Note: the PDK is modified. The flow below ran on ASAP7 with modified .lib files, in which the cells' delays, pin capacitances and power were randomly rescaled. The results are therefore not those of the original ASAP7. The other PDK files (.lef, .gds, wire RC) are unchanged.

**config.mk**
```make
export PLATFORM = asap7
export DESIGN_NAME = lane_deserializer
export DESIGN_NICKNAME = d
export VERILOG_FILES = /design/src/rtl/lane_deserializer.sv
export SDC_FILE = /design/constraint.sdc
export NUM_CORES = 1
export LEC_CHECK = 0
export BC_NLDM_LIB_FILES = /design/modified/asap7sc7p5t_AO_RVT_FF_nldm_211120.lib /design/modified/asap7sc7p5t_INVBUF_RVT_FF_nldm_220122.lib /design/modified/asap7sc7p5t_OA_RVT_FF_nldm_211120.lib /design/modified/asap7sc7p5t_SIMPLE_RVT_FF_nldm_211120.lib /design/modified/asap7sc7p5t_SEQ_RVT_FF_nldm_220123.lib
export BUFFER_PORTS_ARGS = -buffer_cell BUFx4_ASAP7_75t_R
export CORE_ASPECT_RATIO = 1.2
export CORE_MARGIN = 1
export CORE_UTILIZATION = 45
export CORNER = BC
export DETAILED_ROUTE_END_ITERATION = 10
export PLACE_DENSITY = 0.69
export SYNTH_ARGS = -nofsm -noshare
export SYNTH_HDL_FRONTEND = slang
export SYNTH_SLANG_ARGS = --single-unit
```
**constraint.sdc**
```tcl
# times in ps, capacitances in fF
create_clock -name clk -period 160 [get_ports clk]
set_clock_uncertainty 15 [all_clocks]
set_input_delay 32 -clock clk [delete_from_list [all_inputs] [get_ports clk]]
set_output_delay 32 -clock clk [all_outputs]
set_load 2 [all_outputs]
```
**src/rtl/lane_deserializer.sv**
```systemverilog
// lane_deserializer: one-lane serial-to-parallel receiver.
// Finds byte alignment from COM symbols, locks after COM_LOCK aligned COMs,
// then packs the following data bytes into 32-bit words (first byte in [31:24]).
// Optional feature macro: LANE_MISALIGN_DET_EN. It adds the misalign_err port
// and resyncs when a COM shows up off the byte boundary while ACTIVE.
module lane_deserializer #(
    parameter logic [7:0]  COM_BYTE = 8'hBC,
    parameter int unsigned COM_LOCK = 4
) (
    input  logic        clk,
    input  logic        reset_L,
    input  logic        data_in,
    output logic [31:0] lane_out,
    output logic        valid_out,
    output logic        active
`ifdef LANE_MISALIGN_DET_EN
    ,
    output logic        misalign_err
`endif
);

    typedef enum logic [1:0] {
        ST_SEARCH  = 2'd0,
        ST_LOCKING = 2'd1,
        ST_ACTIVE  = 2'd2
    } state_t;

    localparam logic [3:0] COM_LOCK_C = 4'(COM_LOCK);

    state_t      state_q, state_d;
    // Only seven history bits are needed: the eighth comes straight from data_in.
    logic [6:0]  sr_q, sr_d;
    logic [2:0]  bit_cnt_q, bit_cnt_d;
    logic [3:0]  com_cnt_q, com_cnt_d;
    logic [1:0]  byte_cnt_q, byte_cnt_d;
    logic [23:0] acc_q, acc_d;
    logic [31:0] lane_q, lane_d;
    logic        valid_q, valid_d;
    logic        active_q, active_d;
`ifdef LANE_MISALIGN_DET_EN
    logic        misalign_q, misalign_d;
`endif

    logic [7:0]  cur_byte;
    logic        is_com;
    logic        boundary;

    assign cur_byte = {sr_q, data_in};
    assign is_com   = (cur_byte == COM_BYTE);
    assign boundary = (bit_cnt_q == 3'd7);

    // Next-state logic: alignment search, lock counting and word assembly.
    always_comb begin
        state_d    = state_q;
        sr_d       = cur_byte[6:0];
        bit_cnt_d  = bit_cnt_q + 3'd1;
        com_cnt_d  = com_cnt_q;
        byte_cnt_d = byte_cnt_q;
        acc_d      = acc_q;
        lane_d     = lane_q;
        valid_d    = valid_q;
`ifdef LANE_MISALIGN_DET_EN
        misalign_d = 1'b0;
`endif
        case (state_q)
            ST_SEARCH: begin
                // Sliding-window hunt: any bit position may start a COM.
                if (is_com) begin
                    bit_cnt_d  = 3'd0;
                    com_cnt_d  = 4'd1;
                    byte_cnt_d = 2'd0;
                    if (COM_LOCK_C == 4'd1) begin
                        state_d = ST_ACTIVE;
                    end else begin
                        state_d = ST_LOCKING;
                    end
                end
            end
            ST_LOCKING: begin
                if (boundary) begin
                    if (is_com) begin
                        com_cnt_d = com_cnt_q + 4'd1;
                        if ((com_cnt_q + 4'd1) == COM_LOCK_C) begin
                            state_d    = ST_ACTIVE;
                            byte_cnt_d = 2'd0;
                        end
                    end else begin
                        com_cnt_d = 4'd0;
                        state_d   = ST_SEARCH;
                    end
                end
            end
            ST_ACTIVE: begin
                if (boundary) begin
                    if (is_com) begin
                        // COM inside a word drops the partial word; lane_out holds.
                        byte_cnt_d = 2'd0;
                        valid_d    = 1'b0;
                    end else begin
                        acc_d = {acc_q[15:0], cur_byte};
                        if (byte_cnt_q == 2'd3) begin
                            lane_d     = {acc_q, cur_byte};
                            valid_d    = 1'b1;
                            byte_cnt_d = 2'd0;
                        end else begin
                            byte_cnt_d = byte_cnt_q + 2'd1;
                        end
                    end
                end
`ifdef LANE_MISALIGN_DET_EN
                else if (is_com) begin
                    // A COM off the boundary means we slipped: drop lock and re-hunt.
                    state_d    = ST_SEARCH;
                    valid_d    = 1'b0;
                    byte_cnt_d = 2'd0;
                    com_cnt_d  = 4'd0;
                    misalign_d = 1'b1;
                end
`endif
            end
            default: begin
                state_d   = ST_SEARCH;
                com_cnt_d = 4'd0;
            end
        endcase
        active_d = (state_d == ST_ACTIVE);
    end

    // State and registered outputs; async reset clears everything, including any partial word.
    always_ff @(posedge clk or negedge reset_L) begin
        if (!reset_L) begin
            state_q    <= ST_SEARCH;
            sr_q       <= '0;
            bit_cnt_q  <= '0;
            com_cnt_q  <= '0;
            byte_cnt_q <= '0;
            acc_q      <= '0;
            lane_q     <= '0;
            valid_q    <= 1'b0;
            active_q   <= 1'b0;
`ifdef LANE_MISALIGN_DET_EN
            misalign_q <= 1'b0;
`endif
        end else begin
            state_q    <= state_d;
            sr_q       <= sr_d;
            bit_cnt_q  <= bit_cnt_d;
            com_cnt_q  <= com_cnt_d;
            byte_cnt_q <= byte_cnt_d;
            acc_q      <= acc_d;
            lane_q     <= lane_d;
            valid_q    <= valid_d;
            active_q   <= active_d;
`ifdef LANE_MISALIGN_DET_EN
            misalign_q <= misalign_d;
`endif
        end
    end

    assign lane_out     = lane_q;
    assign valid_out    = valid_q;
    assign active       = active_q;
`ifdef LANE_MISALIGN_DET_EN
    assign misalign_err = misalign_q;
`endif

endmodule

```
**asap7_excerpts/config.mk**
```make
# From asap7/config.mk (excerpt)
# The design's config.mk overrides what is set with ?=.
export DONT_USE_CELLS          = *x1p*_ASAP7* *xp*_ASAP7*
export DONT_USE_CELLS          += SDF* ICG*
export IO_PLACER_H             ?= M4
export IO_PLACER_V             ?= M5
export PLACE_DENSITY ?= 0.60
export MIN_ROUTING_LAYER       ?= M2
export MIN_CLK_ROUTING_LAYER   ?= M4
export MAX_ROUTING_LAYER       ?= M7
```
**asap7_excerpts/tech.lef**
```lef
# From asap7/lef/asap7_tech_1x_201209.lef (excerpt)
LAYER M1
  TYPE ROUTING ;
  DIRECTION VERTICAL ;
  PITCH 0.036 ;
  WIDTH 0.018 ;
END M1
LAYER M2
  TYPE ROUTING ;
  DIRECTION HORIZONTAL ;
  WIDTH 0.018 ;
  PITCH 0.045 0.036 ;
END M2
LAYER M3
  TYPE ROUTING ;
  DIRECTION VERTICAL ;
  PITCH 0.036 ;
  WIDTH 0.018 ;
END M3
LAYER M4
  TYPE ROUTING ;
  DIRECTION HORIZONTAL ;
  PITCH 0.048 ;
  WIDTH 0.024 ;
END M4
LAYER M5
  TYPE ROUTING ;
  DIRECTION VERTICAL ;
  PITCH 0.048 ;
  WIDTH 0.024 ;
END M5
LAYER M6
  TYPE ROUTING ;
  DIRECTION HORIZONTAL ;
  PITCH 0.064 ;
  WIDTH 0.032 ;
END M6
LAYER M7
  TYPE ROUTING ;
  DIRECTION VERTICAL ;
  PITCH 0.064 ;
  WIDTH 0.032 ;
  TYPE ROUTING ;
  DIRECTION VERTICAL ;
END M7
# From asap7/lef/asap7sc7p5t_28_R_1x_220121a.lef (excerpt)
SITE asap7sc7p5t
  CLASS CORE ;
  SIZE 0.054 BY 0.270 ;
END asap7sc7p5t
```
**asap7_excerpts/setRC.tcl**
```tcl
# From asap7/setRC.tcl (excerpt)
# kohm/um and fF/um, for estimates until the routed wires are extracted.
set_layer_rc -layer M2 -resistance 4.62311E-02 -capacitance 1.84542E-01
set_layer_rc -layer M3 -resistance 3.63251E-02 -capacitance 1.53955E-01
set_layer_rc -layer M4 -resistance 2.03083E-02 -capacitance 1.89434E-01
set_layer_rc -layer M5 -resistance 1.93005E-02 -capacitance 1.71593E-01
set_layer_rc -layer M6 -resistance 1.18619E-02 -capacitance 1.76146E-01
set_layer_rc -layer M7 -resistance 1.25311E-02 -capacitance 1.47030E-01
set_wire_rc -signal -resistance 3.23151E-02 -capacitance 1.73323E-01
set_wire_rc -clock -resistance 5.13971E-02 -capacitance 1.44549E-01
```
**asap7_excerpts/modified/cells.lib**
```liberty
/* modified .lib: these are not the original PDK's values */
/* An excerpt, not the whole library; the values are the modified ones that the flow read. It holds,
   for a selection of cell families, the type with the most instances after synthesis of run 1. Some
   cells of the worst setup path after synthesis of run 1 are included. Some of that path's arcs
   have their delay table, with only the index points near the path's slews and loads. Where several
   tables fit an arc's edges, the slowest sets its delay; tables that set no delay on this path are
   left out. The other tables are samples, cut to their first index points. All files have the units
   and conditions of the first. Everything else is left out. */
/* /design/modified/asap7sc7p5t_AO_RVT_FF_nldm_211120.lib (modified) */
library (asap7sc7p5t_AO_RVT_FF_nldm_211120) {
  delay_model : table_lookup;
  capacitive_load_unit (1,ff);
  leakage_power_unit : "1pW";
  time_unit : "1ps";
  voltage_unit : "1V";
  nom_voltage : 0.77;
  lu_table_template (delay_template_7x7_x1) {
    variable_1 : input_net_transition;
    variable_2 : total_output_net_capacitance;
  }
  power_lut_template (power_template_7x7_x1) {
    variable_1 : input_transition_time;
    variable_2 : total_output_net_capacitance;
  }
  cell (AO21x1_ASAP7_75t_R) {
    area : 0.08748;
    pin (Y) {
      direction : output;
      function : "(A1 * A2) + (B)";
      timing () {
        related_pin : "A2";
        timing_sense : positive_unate;
        timing_type : combinational;
        cell_rise (delay_template_7x7_x1) {
          index_1 ("5, 10, 20, 40");
          index_2 ("0.72, 1.44, 2.88");
          values ( \
            "12.5144, 14.8075, 18.9151", \
            "13.9107, 16.2007, 20.3124", \
            "16.1027, 18.4488, 22.5895", \
            "18.8291, 21.1617, 25.3641" \
          );
        }
      }
    }
    pin (A1) {
      direction : input;
      capacitance : 0.713009;
    }
    pin (A2) {
      direction : input;
      capacitance : 0.729299;
    }
    pin (B) {
      direction : input;
      capacitance : 0.729632;
    }
  }
  cell (AOI21x1_ASAP7_75t_R) {
    area : 0.11664;
    leakage_power () {
      value : 193.902;
    }
    pin (Y) {
      direction : output;
      function : "(!A1 * !B) + (!A2 * !B)";
      internal_power () {
        related_pin : "B";
        when : "(!A1 * !A2)";
        rise_power (power_template_7x7_x1) {
          index_1 ("5, 10, 20");
          index_2 ("0.36, 0.72");
          values ( \
            "0.237104, 0.240595", \
            "0.233114, 0.235051", \
            "0.236213, 0.236905" \
          );
        }
      }
    }
    pin (A1) {
      direction : input;
      capacitance : 1.42576;
    }
    pin (A2) {
      direction : input;
      capacitance : 1.25324;
    }
    pin (B) {
      direction : input;
      capacitance : 1.42786;
    }
  }
}
/* /design/modified/asap7sc7p5t_INVBUF_RVT_FF_nldm_220122.lib (modified) */
library (asap7sc7p5t_INVBUF_RVT_FF_nldm_211120) {
  lu_table_template (delay_template_7x7_x1) {
    variable_1 : input_net_transition;
    variable_2 : total_output_net_capacitance;
  }
  cell (BUFx3_ASAP7_75t_R) {
    area : 0.08748;
    leakage_power () {
      value : 211.353;
    }
    pin (Y) {
      direction : output;
      function : "A";
      timing () {
        related_pin : "A";
        timing_sense : positive_unate;
        timing_type : combinational;
        cell_rise (delay_template_7x7_x1) {
          index_1 ("10, 20, 40, 80");
          index_2 ("5.76, 11.52");
          values ( \
            "15.1914, 19.7555", \
            "17.5392, 22.0663", \
            "20.692, 25.2985", \
            "24.8273, 29.4513" \
          );
        }
      }
    }
    pin (A) {
      direction : input;
      capacitance : 0.728189;
    }
  }
  cell (INVx1_ASAP7_75t_R) {
    area : 0.04374;
    leakage_power () {
      value : 60.9923;
    }
    pin (Y) {
      direction : output;
      function : "!A";
    }
    pin (A) {
      direction : input;
      capacitance : 0.998225;
    }
  }
  cell (INVx3_ASAP7_75t_R) {
    area : 0.0729;
    pin (Y) {
      direction : output;
      function : "!A";
      timing () {
        related_pin : "A";
        timing_sense : negative_unate;
        timing_type : combinational;
        cell_rise (delay_template_7x7_x1) {
          index_1 ("10, 20, 40");
          index_2 ("5.76, 11.52, 23.04");
          values ( \
            "8.16175, 12.4255, 20.631", \
            "10.6804, 15.2012, 23.5765", \
            "14.3038, 20.2411, 29.3454" \
          );
        }
      }
    }
    pin (A) {
      direction : input;
      capacitance : 2.8608;
    }
  }
}
/* /design/modified/asap7sc7p5t_OA_RVT_FF_nldm_211120.lib (modified) */
library (asap7sc7p5t_OA_RVT_FF_nldm_211120) {
  lu_table_template (delay_template_7x7_x1) {
    variable_1 : input_net_transition;
    variable_2 : total_output_net_capacitance;
  }
  cell (OA21x2_ASAP7_75t_R) {
    area : 0.10206;
    leakage_power () {
      value : 219.027;
    }
    pin (Y) {
      direction : output;
      function : "(A1 * B) + (A2 * B)";
      timing () {
        related_pin : "B";
        timing_sense : positive_unate;
        timing_type : combinational;
        when : "(A1 * !A2)";
        cell_rise (delay_template_7x7_x1) {
          index_1 ("5, 10");
          index_2 ("1.44, 2.88, 5.76");
          values ( \
            "11.841, 13.7032, 16.8996", \
            "12.5113, 14.3722, 17.5689" \
          );
        }
      }
    }
    pin (A1) {
      direction : input;
      capacitance : 0.698743;
    }
    pin (A2) {
      direction : input;
      capacitance : 0.732794;
    }
    pin (B) {
      direction : input;
      capacitance : 0.719043;
    }
  }
}
/* /design/modified/asap7sc7p5t_SIMPLE_RVT_FF_nldm_211120.lib (modified) */
library (asap7sc7p5t_SIMPLE_RVT_FF_nldm_250407) {
  lu_table_template (delay_template_7x7) {
    variable_1 : input_net_transition;
    variable_2 : total_output_net_capacitance;
  }
  power_lut_template (power_template_7x7) {
    variable_1 : input_transition_time;
    variable_2 : total_output_net_capacitance;
  }
  cell (AND3x1_ASAP7_75t_R) {
    area : 0.08748;
    cell_leakage_power : 84.4718;
    leakage_power () {
      value : 84.4718;
    }
    pin (Y) {
      direction : output;
      function : "(A * B * C)";
      internal_power () {
        related_pin : "C";
        rise_power (power_template_7x7) {
          index_1 ("5, 10, 20");
          index_2 ("0.72, 1.44, 2.88");
          values ( \
            "0.416444, 0.427753, 0.4414", \
            "0.404164, 0.415351, 0.429041", \
            "0.392771, 0.40009, 0.412284" \
          );
        }
      }
    }
    pin (A) {
      direction : input;
      capacitance : 0.849319;
    }
    pin (B) {
      direction : input;
      capacitance : 0.796181;
    }
    pin (C) {
      direction : input;
      capacitance : 0.839042;
    }
  }
  cell (AND5x2_ASAP7_75t_R) {
    area : 0.2916;
    pin (Y) {
      direction : output;
      function : "(A * B * C * D * E)";
      timing () {
        related_pin : "D";
        timing_sense : positive_unate;
        timing_type : combinational;
        cell_rise (delay_template_7x7) {
          index_1 ("10, 20, 40");
          index_2 ("5.76, 11.52, 23.04");
          values ( \
            "27.5404, 34.3437, 46.4812", \
            "28.7339, 35.5394, 47.6782", \
            "30.5438, 37.3927, 49.5204" \
          );
        }
      }
    }
    pin (A) {
      direction : input;
      capacitance : 1.41262;
    }
    pin (B) {
      direction : input;
      capacitance : 1.35018;
    }
    pin (C) {
      direction : input;
      capacitance : 1.39151;
    }
    pin (D) {
      direction : input;
      capacitance : 1.34822;
    }
    pin (E) {
      direction : input;
      capacitance : 1.33298;
    }
  }
  cell (NAND2x1_ASAP7_75t_R) {
    area : 0.08748;
    cell_leakage_power : 126.329;
    leakage_power () {
      value : 126.329;
    }
    pin (Y) {
      direction : output;
      function : "(!A) + (!B)";
      timing () {
        related_pin : "A";
        timing_sense : negative_unate;
        timing_type : combinational;
        cell_rise (delay_template_7x7) {
          index_1 ("5, 10, 20");
          index_2 ("0.72, 1.44");
          values ( \
            "6.2815, 7.90333", \
            "7.60912, 9.24064", \
            "9.95838, 11.8996" \
          );
        }
      }
    }
    pin (A) {
      direction : input;
      capacitance : 1.07898;
    }
    pin (B) {
      direction : input;
      capacitance : 1.08055;
    }
  }
  cell (NOR2x1_ASAP7_75t_R) {
    area : 0.08748;
    cell_leakage_power : 63.7633;
    leakage_power () {
      value : 63.7633;
    }
    pin (Y) {
      direction : output;
      function : "(!A * !B)";
      timing () {
        related_pin : "A";
        timing_sense : negative_unate;
        timing_type : combinational;
        cell_rise (delay_template_7x7) {
          index_1 ("5, 10");
          index_2 ("0.72, 1.44");
          values ( \
            "5.83477, 7.45926", \
            "6.88282, 8.55916" \
          );
        }
      }
    }
    pin (A) {
      direction : input;
      capacitance : 1.15481;
    }
    pin (B) {
      direction : input;
      capacitance : 1.17044;
    }
  }
  cell (OR3x1_ASAP7_75t_R) {
    area : 0.08748;
    cell_leakage_power : 124.499;
    leakage_power () {
      value : 124.499;
    }
    pin (Y) {
      direction : output;
      function : "(A) + (B) + (C)";
      timing () {
        related_pin : "A";
        timing_sense : positive_unate;
        timing_type : combinational;
        cell_rise (delay_template_7x7) {
          index_1 ("5, 10");
          index_2 ("0.72, 1.44, 2.88");
          values ( \
            "7.28944, 8.80825, 11.655", \
            "8.31631, 9.83704, 12.6893" \
          );
        }
      }
    }
    pin (A) {
      direction : input;
      capacitance : 0.967469;
    }
    pin (B) {
      direction : input;
      capacitance : 0.907517;
    }
    pin (C) {
      direction : input;
      capacitance : 0.956477;
    }
  }
  cell (TIEHIx1_ASAP7_75t_R) {
    area : 0.04374;
    cell_leakage_power : 2.23995;
    leakage_power () {
      value : 2.23995;
    }
    pin (H) {
      direction : output;
      function : "1";
    }
  }
  cell (XOR2x2_ASAP7_75t_R) {
    area : 0.16038;
    cell_leakage_power : 411.649;
    leakage_power () {
      value : 411.649;
    }
    pin (Y) {
      direction : output;
      function : "(A * !B) + (!A * B)";
      timing () {
        related_pin : "A";
        timing_sense : non_unate;
        timing_type : combinational;
        cell_rise (delay_template_7x7) {
          index_1 ("5, 10, 20");
          index_2 ("1.44, 2.88");
          values ( \
            "15.7255, 17.4855", \
            "16.7244, 18.4872", \
            "18.4616, 20.2259" \
          );
        }
      }
    }
    pin (A) {
      direction : input;
      capacitance : 1.05558;
    }
    pin (B) {
      direction : input;
      capacitance : 1.14664;
    }
  }
}
/* /design/modified/asap7sc7p5t_SEQ_RVT_FF_nldm_220123.lib (modified) */
library (asap7sc7p5t_SEQ_RVT_FF_nldm_220123) {
  lu_table_template (delay_template_7x7) {
    variable_1 : input_net_transition;
    variable_2 : total_output_net_capacitance;
  }
  power_lut_template (passive_power_template_7x1) {
    variable_1 : input_transition_time;
  }
  cell (DFFASRHQNx1_ASAP7_75t_R) {
    area : 0.37908;
    leakage_power () {
      value : 356.555;
    }
    pin (QN) {
      direction : output;
      function : "IQN";
      timing () {
        related_pin : "CLK";
        timing_sense : non_unate;
        timing_type : rising_edge;
        cell_fall (delay_template_7x7) {
          index_1 ("5, 10");
          index_2 ("0.72, 1.44");
          values ( \
            "22.6439, 25.0732", \
            "23.5939, 26.0263" \
          );
        }
      }
    }
    pin (CLK) {
      direction : input;
      capacitance : 0.764791;
      internal_power () {
        when : "(!D * !RESETN * !SETN * !QN)";
        rise_power (passive_power_template_7x1) {
          index_1 ("5, 10");
          values ( \
            "0.351225, 0.346143" \
          );
        }
      }
    }
    pin (D) {
      direction : input;
      capacitance : 0.947612;
    }
    pin (RESETN) {
      direction : input;
      capacitance : 1.22042;
    }
    pin (SETN) {
      direction : input;
      capacitance : 1.76998;
    }
    ff (IQN,IQNN) {
      clear : "!SETN";
      clocked_on : "CLK";
      next_state : "!D";
      preset : "!RESETN";
    }
  }
}
```
The following results are with the modified .lib, not the original.
Yosys cells after proc, flatten, opt, wreduce, memory -nomap -nowiden
Index checks and enable logic that the tools add are counted.
Operators by class
  $add $sub $neg: 3
  $mul: 0
  div/mod/pow operators: 0
  $lt $le $gt $ge: 0
  equality and inequality tests: 12
  shift-type cells: 0
  muxes and demuxes: 21
  bitwise gates (word level): 2
  reduce and logical (&&, ||, !) cells: 8
Operator list (count)
  2-bit two-way mux: 11
  4-bit two-way mux: 3
  2-bit one-hot mux with 3 select lines: 2
  4-bit one-hot mux with 3 select lines: 1
  2-bit inequality test, second input constant: 5
  3-bit AND reduction: 3
  8-bit == test, second input constant: 1
  2-bit == test, second input constant: 3
  3-bit two-way mux: 2
  6-bit AND reduction: 1
  4-bit by 1-bit adder with 4-bit output, second input constant: 1
  4-bit by 3-bit == test with 1-bit output, second input constant: 1
  4-bit AND reduction: 1
  3-bit by 1-bit adder with 3-bit output, second input constant: 1
  3-bit == test, second input constant: 1
  3-bit nonzero test: 1
  2-bit by 1-bit adder with 2-bit output, second input constant: 1
  2-bit by 1-bit == test with 1-bit output, second input constant: 1
  2-bit zero test: 1
  1-bit two-way mux: 2
  1-bit NOT: 2
  2-bit nonzero test: 1
Storage, ports and cells
  bits in registers: 76
  bits in latches: 0
  bits in writable memories: 0
  bits in read-only memories: 0
  bits of input ports: 3
  output and inout port bits: 34
  logic and storage cells: 55
  memories kept: 0

Logic depth before layout (Yosys ltp)
Gate-level depths: netlist of run 1.
  word-level depth: 7
  mapped depth: 7
  mapped depth without buffers: 4

Worst setup path before layout of run 1
Ideal clock, no wire load.
  kind: flip-flop to flip-flop
  start: register active (netlist name)
  end: register lane_q[2] (netlist: lane_out[2])
  arrival: 126.4 ps
  slack: 9.6 ps
  cell stages (with the launch flop): 7
  buffers on the path: 2
  clock period less this slack: 150.4 ps
  cell sequence: DFFASRHQNx1 > BUFx4f > INVx3 > AND5x2 > BUFx3 > AO21x1 > OA21x2
RTL lines
  to (signal assigned): RTL line 151  | lane_q <= lane_d;
  to (decl): RTL line 37  | logic [31:0] lane_q, lane_d;

Worst setup path in the final report of run 1
  start: register sr_q[4]
  end: register com_cnt_q[3]
On the way
  longest elaborated chain between the ends: 4
  elaborated cells on any way between the ends: 6
Ends and longest elaborated chain
  from (decl): RTL line 32  | logic [6:0] sr_q, sr_d;
  from (signal assigned): RTL line 146  | sr_q <= sr_d;
  8-bit == test (*): RTL line 49  | assign is_com = (cur_byte == COM_BYTE);
  4-bit two-way mux: RTL line 81  | if (is_com) begin
  4-bit two-way mux: RTL line 80  | if (boundary) begin
  4-bit one-hot mux with 3 select lines: RTL line 65  | case (state_q)
  to (signal assigned): RTL line 148  | com_cnt_q <= com_cnt_d;
  to (decl): RTL line 34  | logic [3:0] com_cnt_q, com_cnt_d;
Mark *: on every way between the ends. The rest lies on a longest branch, timed or not. The select of a mux whose other input is x is not followed.
A chain may end at the register's enable or synchronous reset.

Use of the excerpt's cells after synthesis of run 1
Cells by type
  DFFASRHQNx1: count 75, area of all instances 28.431 µm²
  AOI21x1: count 49, area of all instances 5.715 µm²
  AND3x1: count 48, area of all instances 4.199 µm²
  INVx1: count 47, area of all instances 2.056 µm²
  AO21x1: count 15, area of all instances 1.312 µm²
  BUFx3: count 12, area of all instances 1.050 µm²
  OA21x2: count 10, area of all instances 1.021 µm²
  OR3x1: count 5, area of all instances 0.437 µm²
  NAND2x1: count 3, area of all instances 0.262 µm²
  NOR2x1: count 3, area of all instances 0.262 µm²
  AND5x2: count 1, area of all instances 0.292 µm²
  XOR2x2: count 1, area of all instances 0.160 µm²
  INVx3: count 1, area of all instances 0.073 µm²
  TIEHIx1: count 1, area of all instances 0.044 µm²
  other types (15): count 44, area of all instances 4.753 µm²
  total: count 315, area of all instances 50.068 µm²

Slew, load and delay along the worst setup path after synthesis of run 1
Ideal clock, no wire load.
Start of the path
  kind: flip-flop to flip-flop
  clock arrival at the launching flip-flop: 0.0 ps
Arcs
  DFFASRHQNx1: arc CLK to QN, edge in and out rise to fall, input slew 0.0 ps, output load 1.14 fF, arc delay 23.1 ps, arrival at the output 23.1 ps
  BUFx4f: arc A to Y, edge in and out fall to fall, input slew 10.6 ps, output load 9.61 fF, arc delay 16.7 ps, arrival at the output 39.8 ps
  INVx3: arc A to Y, edge in and out fall to rise, input slew 13.1 ps, output load 8.45 fF, arc delay 11.0 ps, arrival at the output 50.8 ps
  AND5x2: arc D to Y, edge in and out rise to rise, input slew 16.0 ps, output load 6.92 fF, arc delay 29.6 ps, arrival at the output 80.4 ps
  BUFx3: arc A to Y, edge in and out rise to rise, input slew 21.1 ps, output load 7.63 fF, arc delay 19.2 ps, arrival at the output 99.6 ps
  AO21x1: arc A2 to Y, edge in and out rise to rise, input slew 15.9 ps, output load 0.72 fF, arc delay 15.2 ps, arrival at the output 114.8 ps
  OA21x2: arc B to Y, edge in and out rise to rise, input slew 8.2 ps, output load 0.95 fF, arc delay 11.6 ps, arrival at the output 126.4 ps
At the end point
  arrival: 126.4 ps
  data required time: 136.0 ps
  slack: 9.6 ps

The following results are with the modified .lib, not the original.
==> flow_summary.json, run 1 <==
{
  "setup.worst_path.start": "sr_q[4]",
  "antennaDiodeCount": 0,
  "post_synth_inst_count": 315,
  "fin_area_um2": 62.50,
  "crit_arrival_ps": 182,
  "cts_tree": "built",
  "synth_area_per_cell_um2": 0.1589,
  "drcViolationCount": 0,
  "synth-main-ff-cell": "DFFASRHQNx1",
  "cts_sinks": 75,
  "pwr-share-seq": 0.451,
  "grt_usage": 0.07133,
  "dpl.hpwl_um": 645.6,
  "vdd_drop_max_uv": 9285,
  "clock_latency_ps": 43,
  "stdcell_count": 536,
  "grt_pass1_vias": 3040,
  "fillCellCount": 570,
  "clockBufferDepth": 2,
  "routed_wl_um": 870,
  "whs_path_depth": 3,
  "outcome": "finished, final reports clean",
  "worstPathMaxFanout": 22,
  "timing.final.ws_setup_ps": 1.874,
  "postCtsSetupRepairBufs": 0,
  "grt_start_max_net_pins": 23,
  "synth_largest_area_cell": "DFFASRHQNx1",
  "overflow": 0,
  "drive_gt1_frac": 0.2522,
  "post_cts_resized": 0,
  "synth_seq_area_share": 0.5679,
  "gp_congestion": 0.5407,
  "finalMaxSlewViolations": 0,
  "via_per_inst": 6.110,
  "setup_tns_ps": 0,
  "routedWlPerCell_um": 1.623,
  "wl_m3_um": 462,
  "ys_seq_elements": 75,
  "mostFrequentLayoutCells": "DFFASRHQNx1 (75), TIEHIx1 (75), AOI21x1 (49)",
  "root_buffer": "BUFx4",
  "period_share": 0.9883,
  "netlist_top_cells_area": "DFFASRHQNx1 (57%), AOI21x1 (11%), AND3x1 (8.4%)",
  "fin_crit_ps": 158.1,
  "p_sw_frac": 0.3237,
  "io_pins": 37,
  "antenna_left": 0,
  "totalPowerFinal_mw": 1.383,
  "final_nets": 450,
  "r2r-start": "sr_q[4]",
  "setup_violations": 0,
  "h-tree-depth": 3,
  "worst_setup_path_start_kind": "register",
  "route.m4.wl_um": 55,
  "synth_area_um2": 50.07,
  "timing.fmax_mhz": 6324,
  "async_flop_share": 1.000,
  "synthDistinctLibCells": 29,
  "power_density_mw_per_mm2": 22130,
  "drt_iter0_drc": 97,
  "io_buffers": 36,
  "required_ps": 184,
  "maxCapViolations": 0,
  "areaGrowthSynthToFinish_pct": 24.84,
  "timing.reg2reg.setup_slack_ps": 2,
  "wl_m2_um": 322,
  "p_int_mw": 0.9355,
  "rsz0062_at_grt": "true",
  "first_pass_iters": 3,
  "placed_area_um2": 60.54,
  "finalHoldViolations": 0,
  "clk_pin_slew_ps": 19,
  "holdWs_ps": 2.626,
  "fp.dieW_um": 11.63,
  "worst_hold_path_type": "input pin to register",
  "fp.dieH_um": 13.56,
  "numCtsBuffers": 9,
  "coreArea_um2": 108.4,
  "yosys_warnings": 1,
  "max-slew-margin-rel": 0.8219,
  "floorplan.rows": 42,
  "place_ws_ps": -2.491,
  "vias": 3275,
  "cp-end-kind": "register",
  "worst_slew_pin_slew_ps": 56.99,
  "clock_power_share": 0.419,
  "start_util": 0.4619,
  "reg2reg_depth": 5,
  "dp_cells": 517,
  "critical_path.endpoint": "com_cnt_q[3]",
  "p_leak_nw": 73.34,
  "power_frac_comb": 0.130,
  "fin_util": 0.5767,
  "path_class": "register to register",
  "p_sw_mw": 0.4477,
  "synth_top_cell_area_share": 0.5679,
  "grt_pass1_wl_mm": 1.427,
  "r2r_end": "com_cnt_q[3]",
  "dieArea_um2": 157.6
}
sequential cells by signal, indices dropped and copies added (netlist names):
register,flops
sr_q,7
valid_out,1
byte_cnt_q,2
active,1
state_q,1
bit_cnt_q,3
lane_out,32
acc_q,24
com_cnt_q,4
how the worst min path moves through the flow:
stage | to | from | slack (ps)
floorplan | acc_q[0] | reset_L | 7
finish | sr_q[0] | data_in | 3
detailed placement | acc_q[22] | acc_q[22] | 13
CTS | sr_q[0] | data_in | 2
global placement | acc_q[18] | acc_q[18] | 13
global route | sr_q[0] | data_in | 0.9
timing repair:
action                                  4_1_cts  5_1_grt
endpoints found under the setup margin        0        5
hold buffers                                  3        0
endpoints found under the hold margin        14        0
cell usage after synthesis (3+ instances only):
library cell and n:
AND3x1 48, OA21x2 10, BUFx2 6, AND5x1 6, AND2x2 7, AND4x1 4
BUFx4f 3, AO21x1 15, INVx1 47, OR3x1 5, DFFASRHQNx1 75, NAND2x1 3
AOI21x1 49, BUFx3 12, NOR2x1 3, OA211x2 4
routing by layer:
metal / vias up / share of wire / global-route usage
M6: 0 / 0 / 0
M7: - / 0 / 0
M4: 30 / 0.063 / 0.01860
M5: 0 / 0.034 / 0.03337
M3: 146 / 0.53 / 0.1480
M2: 1855 / 0.37 / 0.1502
M1: 1244 / - / -
layout make-up:
class	instances	area, µm²	area share
Multi-Input combinational cell	169	17.48	0.2797
Sequential cell	75	28.43	0.4549
Clock inverter	2	0.1312	0.002099
Inverter	48	2.129	0.03406
Tap cell	84	2.449	0.03919
Timing Repair Buffer	69	6.984	0.1117
Tie cell	75	3.281	0.05248
Clock buffer	14	1.618	0.02589
power groups by stage:
stage               Sequential (mW)  Clock [mW]  Combinational (mW)
floorplan                     0.649           0               0.113
global placement              0.641           0               0.177
detailed placement            0.641           0               0.178
CTS                           0.624       0.582               0.180
global route                  0.624       0.604               0.189
finish                        0.623       0.580               0.180
worst max-delay path, cell delays in order, from the launching register on:
cell and delay [ps]:
DFFASRHQNx1 29, OR4x1 24, OR3x2 28, BUFx6f 21, OA211x2 18, OR3x1 16
cells by family after synthesis:
family	Yosys count	synth area share
AOI/OAI and AO/OA	82	0.1808
other	1	0.0008736
buffers and inverters	70	0.08212
DFF	75	0.5679
and+or+nand+nor	86	0.1651
xor gates and xnor gates	1	0.003203
Note: power is estimated with default switching activity, not from simulation.
==> run 2, diff against run 1 <==
Settings changed: RECOVER_POWER set to 50.
The following results are with the modified .lib, not the original.
==> run 2 against run 1 <==
Net effect:
- power down 0.29%
- largest power group unchanged
- register-to-register slack about the same
- flip-flop and latch count unchanged
- highest routed layer unchanged
==> flow_summary.json, run 2 (same netlist as run 1, synthesis figures left out) <==
{
  "outcome": "finished, final reports clean",
  "areaGrowthSynthToFinish_pct": 24.34,
  "io_pins": 37,
  "routedWlPerCell_um": 1.619,
  "worst_setup_path_start_kind": "register",
  "cp_slowest_stage_delay_ps": 29,
  "p_leak_nw": 72.84,
  "grt_usage": 0.07133,
  "vias": 3254,
  "final_nets": 450,
  "postCtsSetupRepairBufs": 0,
  "fin_util": 0.5744,
  "maxCapViolations": 0,
  "totalPowerFinal_mw": 1.379,
  "post_cts_resized": 0,
  "dieArea_um2": 157.6,
  "reg2reg_depth": 5,
  "fin_crit_ps": 157.6,
  "fillCellCount": 572,
  "routed_wl_um": 868,
  "setup_tns_ps": 0,
  "regArea_um2": 28.43,
  "required_ps": 184,
  "min_to": "sr_q[0]",
  "crit_slowest_cell": "DFFASRHQNx1",
  "finalMaxSlewViolations": 0,
  "clockBufferDepth": 2,
  "first_pass_iters": 3,
  "coreArea_um2": 108.4,
  "vdd_drop_max_uv": 9283,
  "drcViolationCount": 0,
  "cp-end-kind": "register",
  "crit_arrival_ps": 181,
  "fp.dieW_um": 11.63,
  "setup_violations": 0,
  "timing.fmax_mhz": 6345,
  "io_buffers": 36,
  "worst_slew_pin_slew_ps": 81.90,
  "numCtsBuffers": 9,
  "antenna_left": 0,
  "start_util": 0.4619,
  "dpl.hpwl_um": 645.6,
  "cts_tree": "built",
  "overflow": 0,
  "gp_congestion": 0.5407,
  "timing.critical_path.cells": "OR4x1 > OR3x2 > BUFx6f > OA211x2 > OR3x1",
  "root_buffer": "BUFx4",
  "worst_hold_path_type": "input pin to register",
  "h-tree-depth": 3,
  "via_per_inst": 6.071,
  "largest_reg_flops": 32,
  "clk_pin_slew_ps": 19,
  "cp_top_family": "simple AND/OR/NAND/NOR gates",
  "floorplan.rows": 42,
  "fp.dieH_um": 13.56,
  "worstPathMaxFanout": 22,
  "grt_pass1_vias": 3040,
  "clock_latency_ps": 42,
  "mostFrequentLayoutCells": "DFFASRHQNx1 (75), TIEHIx1 (75), AOI21x1 (49)",
  "cts_sinks": 75,
  "timing.reg2reg.setup_slack_ps": 2,
  "grt_start_max_net_pins": 23,
  "worstHoldStart": "data_in",
  "path_class": "register to register",
  "critPathBufInv": 1,
  "multiInputGateArea_um2": 17.48,
  "max-slew-margin-rel": 0.7440,
  "drt_iter0_drc": 100,
  "whs_path_depth": 3,
  "grt_pass1_wl_mm": 1.427,
  "antennaDiodeCount": 0,
  "period_share": 0.9851,
  "r2r_end": "com_cnt_q[3]",
  "drive_gt1_frac": 0.2522,
  "r2r-start": "sr_q[4]",
  "power_density_mw_per_mm2": 22150,
  "finalHoldViolations": 0,
  "rsz0062_at_grt": "true"
}
-- run 2: changes by cell type in the layout (fill, tap and decap cells not counted) --
cell / delta
BUFx6f: -3
BUFx3: -2
BUFx2: +5
-- run 2: report_power, final --
| group | internal [mW] | switching, mW | leakage, nW |
|---|---|---|---|
| clock network | 0.263 | 0.315 | 2.27 |
| logic | 0.0632 | 0.114 | 53.4 |
| registers | 0.607 | 0.0168 | 17.2 |
| total | 0.933 | 0.446 | 72.8 |
-- run 2: final cells by class --
cell class	instances	share of cell area
repair buffers	69	0.1082
flip-flops and latches	75	0.4567
multi-input cells	169	0.2808
clock inverters	2	0.002108
tie cells	75	0.05269
inverters	48	0.03419
clock buffers	14	0.02600
well taps	84	0.03934
-- run 2: worst reg2reg max path, delay by kind of cell, from the launching register on --
kind            cells  stage delay, ps
compound gates      1              20
buf+inv             1              22
flops               1              29
simple gates        3              68
-- run 2: routing by layer --
layer  up-vias  routed length, µm  GRT usage
M1        1244                  -          -
M2        1827                316     0.1502
M3         153                461     0.1480
M4          30                 60    0.01860
M5           0                 30    0.03337
M6           0                  0          0
M7           -                  0          0
-- run 2: worst max path at each step --
stage                        from           end  slack, ps  depth (start not counted)
after global placement    data_in  com_cnt_q[3]         -1                          6
after detailed placement  data_in  com_cnt_q[3]         -2                          6
after floorplan            active   lane_out[2]         10                          6
after CTS                 sr_q[2]  com_cnt_q[3]          4                          5
after global routing      sr_q[2]  com_cnt_q[3]       -0.5                          5
final                     sr_q[4]  com_cnt_q[3]          2                          5
-- run 2: timing repair --
| item | 4_1_cts | 5_1_grt |
|---|---|---|
| hold buffers | 3 | 0 |
| endpoints found under the setup margin | 0 | 5 |
| endpoints found under the hold margin | 14 | 0 |
-- run 2: metrics by stage --
step,setup slack (ps),hold WS [ps],instance area (µm²),cells
after global placement,-1.280,12.69,60.54,517
after detailed placement,-2.491,12.89,60.54,517
after CTS,3.856,1.555,62.50,536
after global routing,-0.5304,2.336,62.26,536
final,2.390,4.638,62.26,536
after floorplan,9.556,6.520,53.30,389
==> run 3, diff against run 2 <==
Settings changed: RECOVER_POWER 50 to 100.
Clock period 160 ps to 180 ps, I/O delays scaled along.
The following results are with the modified .lib, not the original.
==> run 3 against run 2 <==
Net effect:
- non-clock buffer count down 11
- routed wire length fell by 0.23%
- die area unchanged
- power shrank 6.7%
- first-iteration DRC count is 25% higher
==> flow_summary.json, run 3 (same netlist as run 1, synthesis figures left out) <==
{
  "outcome": "finished, final reports clean",
  "dpl.hpwl_um": 629.6,
  "worstHoldStart": "data_in",
  "regArea_um2": 28.43,
  "gp_congestion": 0.5345,
  "routedWlPerCell_um": 1.650,
  "max-slew-margin-rel": 0.5626,
  "areaGrowthSynthToFinish_pct": 22.77,
  "largest_reg_flops": 32,
  "overflow": 0,
  "antennaDiodeCount": 0,
  "p_sw_frac": 0.3069,
  "timing.critical_path.cells": "NOR3x1 > AND5x2 > BUFx2 > AND3x1 > AOI21x1",
  "multiInputGateArea_um2": 17.42,
  "clock_latency_ps": 43,
  "io_buffers": 36,
  "root_buffer": "BUFx4",
  "drcViolationCount": 0,
  "coreArea_um2": 108.4,
  "p_int_mw": 0.8920,
  "reg2reg_depth": 5,
  "start_util": 0.4619,
  "grt_pass1_vias": 3066,
  "crit_slowest_cell": "DFFASRHQNx1",
  "mostFrequentLayoutCells": "DFFASRHQNx1 (75), TIEHIx1 (75), AOI21x1 (49)",
  "rsz0062_at_grt": "false",
  "routed_wl_um": 866,
  "clock_power_share": 0.462,
  "drt_iter0_drc": 125,
  "fp.dieH_um": 13.56,
  "worst_slew_pin_slew_ps": 140.0,
  "p_leak_nw": 71.22,
  "io_pins": 37,
  "totalPowerFinal_mw": 1.287,
  "pwr-share-seq": 0.438,
  "worst_setup_path_start_kind": "register",
  "vias": 3260,
  "cp_slowest_stage_delay_ps": 38,
  "via_per_inst": 6.210,
  "power_frac_comb": 0.100,
  "r2r-start": "bit_cnt_q[0]",
  "worst_hold_path_type": "input pin to register",
  "timing.fmax_mhz": 5963,
  "fp.dieW_um": 11.63,
  "r2r_end": "lane_out[13]",
  "finalMaxSlewViolations": 0,
  "vdd_drop_max_uv": 8048,
  "path_class": "register to register",
  "final_nets": 439,
  "h-tree-depth": 3,
  "maxCapViolations": 0,
  "min_to": "sr_q[0]",
  "p_sw_mw": 0.3949,
  "post_cts_resized": 0,
  "grt_usage": 0.07200,
  "cts_tree": "built",
  "dp_cells": 506,
  "period_share": 0.9316,
  "clk_pin_slew_ps": 20,
  "grt_start_max_net_pins": 36,
  "whs_path_depth": 3,
  "fillCellCount": 599,
  "required_ps": 203,
  "stdcell_count": 525,
  "antenna_left": 0,
  "cts_sinks": 75,
  "clockBufferDepth": 2,
  "numCtsBuffers": 9,
  "setup_violations": 0,
  "power_density_mw_per_mm2": 20940,
  "setup_tns_ps": 0,
  "fin_crit_ps": 167.7,
  "floorplan.rows": 42,
  "finalHoldViolations": 0,
  "dieArea_um2": 157.6,
  "first_pass_iters": 3,
  "crit_arrival_ps": 190,
  "cp-end-kind": "register",
  "grt_pass1_wl_mm": 1.459,
  "timing.reg2reg.setup_slack_ps": 12,
  "worstPathMaxFanout": 20,
  "drive_gt1_frac": 0.2313
}
[run 3: changes by cell type in the layout (fill, tap and decap cells not counted), sizes merged]
cell	before	now
BUF	83	73
INV	50	49
[run 3: worst max-delay path, delay by kind of cell, from the launching register on]
| family | cells | cell delay [ps] |
|---|---|---|
| AND/OR/NAND/NOR | 3 | 63 |
| buffers and inverters | 1 | 32 |
| AO/OA/AOI/OAI | 1 | 8 |
| flip-flops | 1 | 38 |
[run 3: timing repair]
item	CTS	global route
hold buffers	3	0
setup buffers	0	0
endpoints found under the setup margin	0	0
hold endpoints to repair	6	0
[run 3: worst max path at each step]
stage	from	to	slack, ps	depth (start not counted)
6_report	bit_cnt_q[0]	lane_out[13]	12	5
5_1_grt	bit_cnt_q[0]	lane_out[12]	9	5
4_1_cts	bit_cnt_q[0]	lane_out[30]	20	5
3_5_place_dp	data_in	lane_out[26]	12	6
3_3_place_gp	data_in	com_cnt_q[3]	14	6
2_1_floorplan	active	lane_out[2]	30	6
[run 3: per-stage QoR]
step,setup slack (ps),hold slack [ps],cell area [µm²],utilization
after floorplan,29.56,10.52,53.30,-
after global placement,13.76,12.76,59.52,0.5491
after detailed placement,12.38,12.91,59.52,0.5491
after CTS,19.70,6.252,61.88,0.5709
after global routing,8.698,5.503,61.47,0.5671
final,12.31,7.347,61.47,0.5671
[run 3: final cells by class]
class / count / share of cell area
Timing Repair Buffer: 58 / 0.09132
Clock buffer: 15 / 0.03392
Sequential cell: 75 / 0.4625
Tie cell: 75 / 0.05337
Inverter: 48 / 0.03463
Multi-Input combinational cell: 169 / 0.2834
Tap cell: 84 / 0.03985
Clock inverter: 1 / 0.0009488
[run 3: per-layer routing]
layer,share of wire,GRT usage,routed length [µm]
M2,0.37,0.1588,323
M3,0.53,0.1470,457
M4,0.069,0.01835,60
M5,0.029,0.02966,25
M6,0,0,0
M7,0,0,0
[run 3: power groups by stage]
stage / combinational (mW) / sequential (mW) / clock (mW)
2_1_floorplan: 0.101 / 0.577 / 0
3_3_place_gp: 0.129 / 0.579 / 0
3_5_place_dp: 0.131 / 0.580 / 0
4_1_cts: 0.133 / 0.564 / 0.597
5_1_grt: 0.135 / 0.565 / 0.617
6_report: 0.128 / 0.564 / 0.595
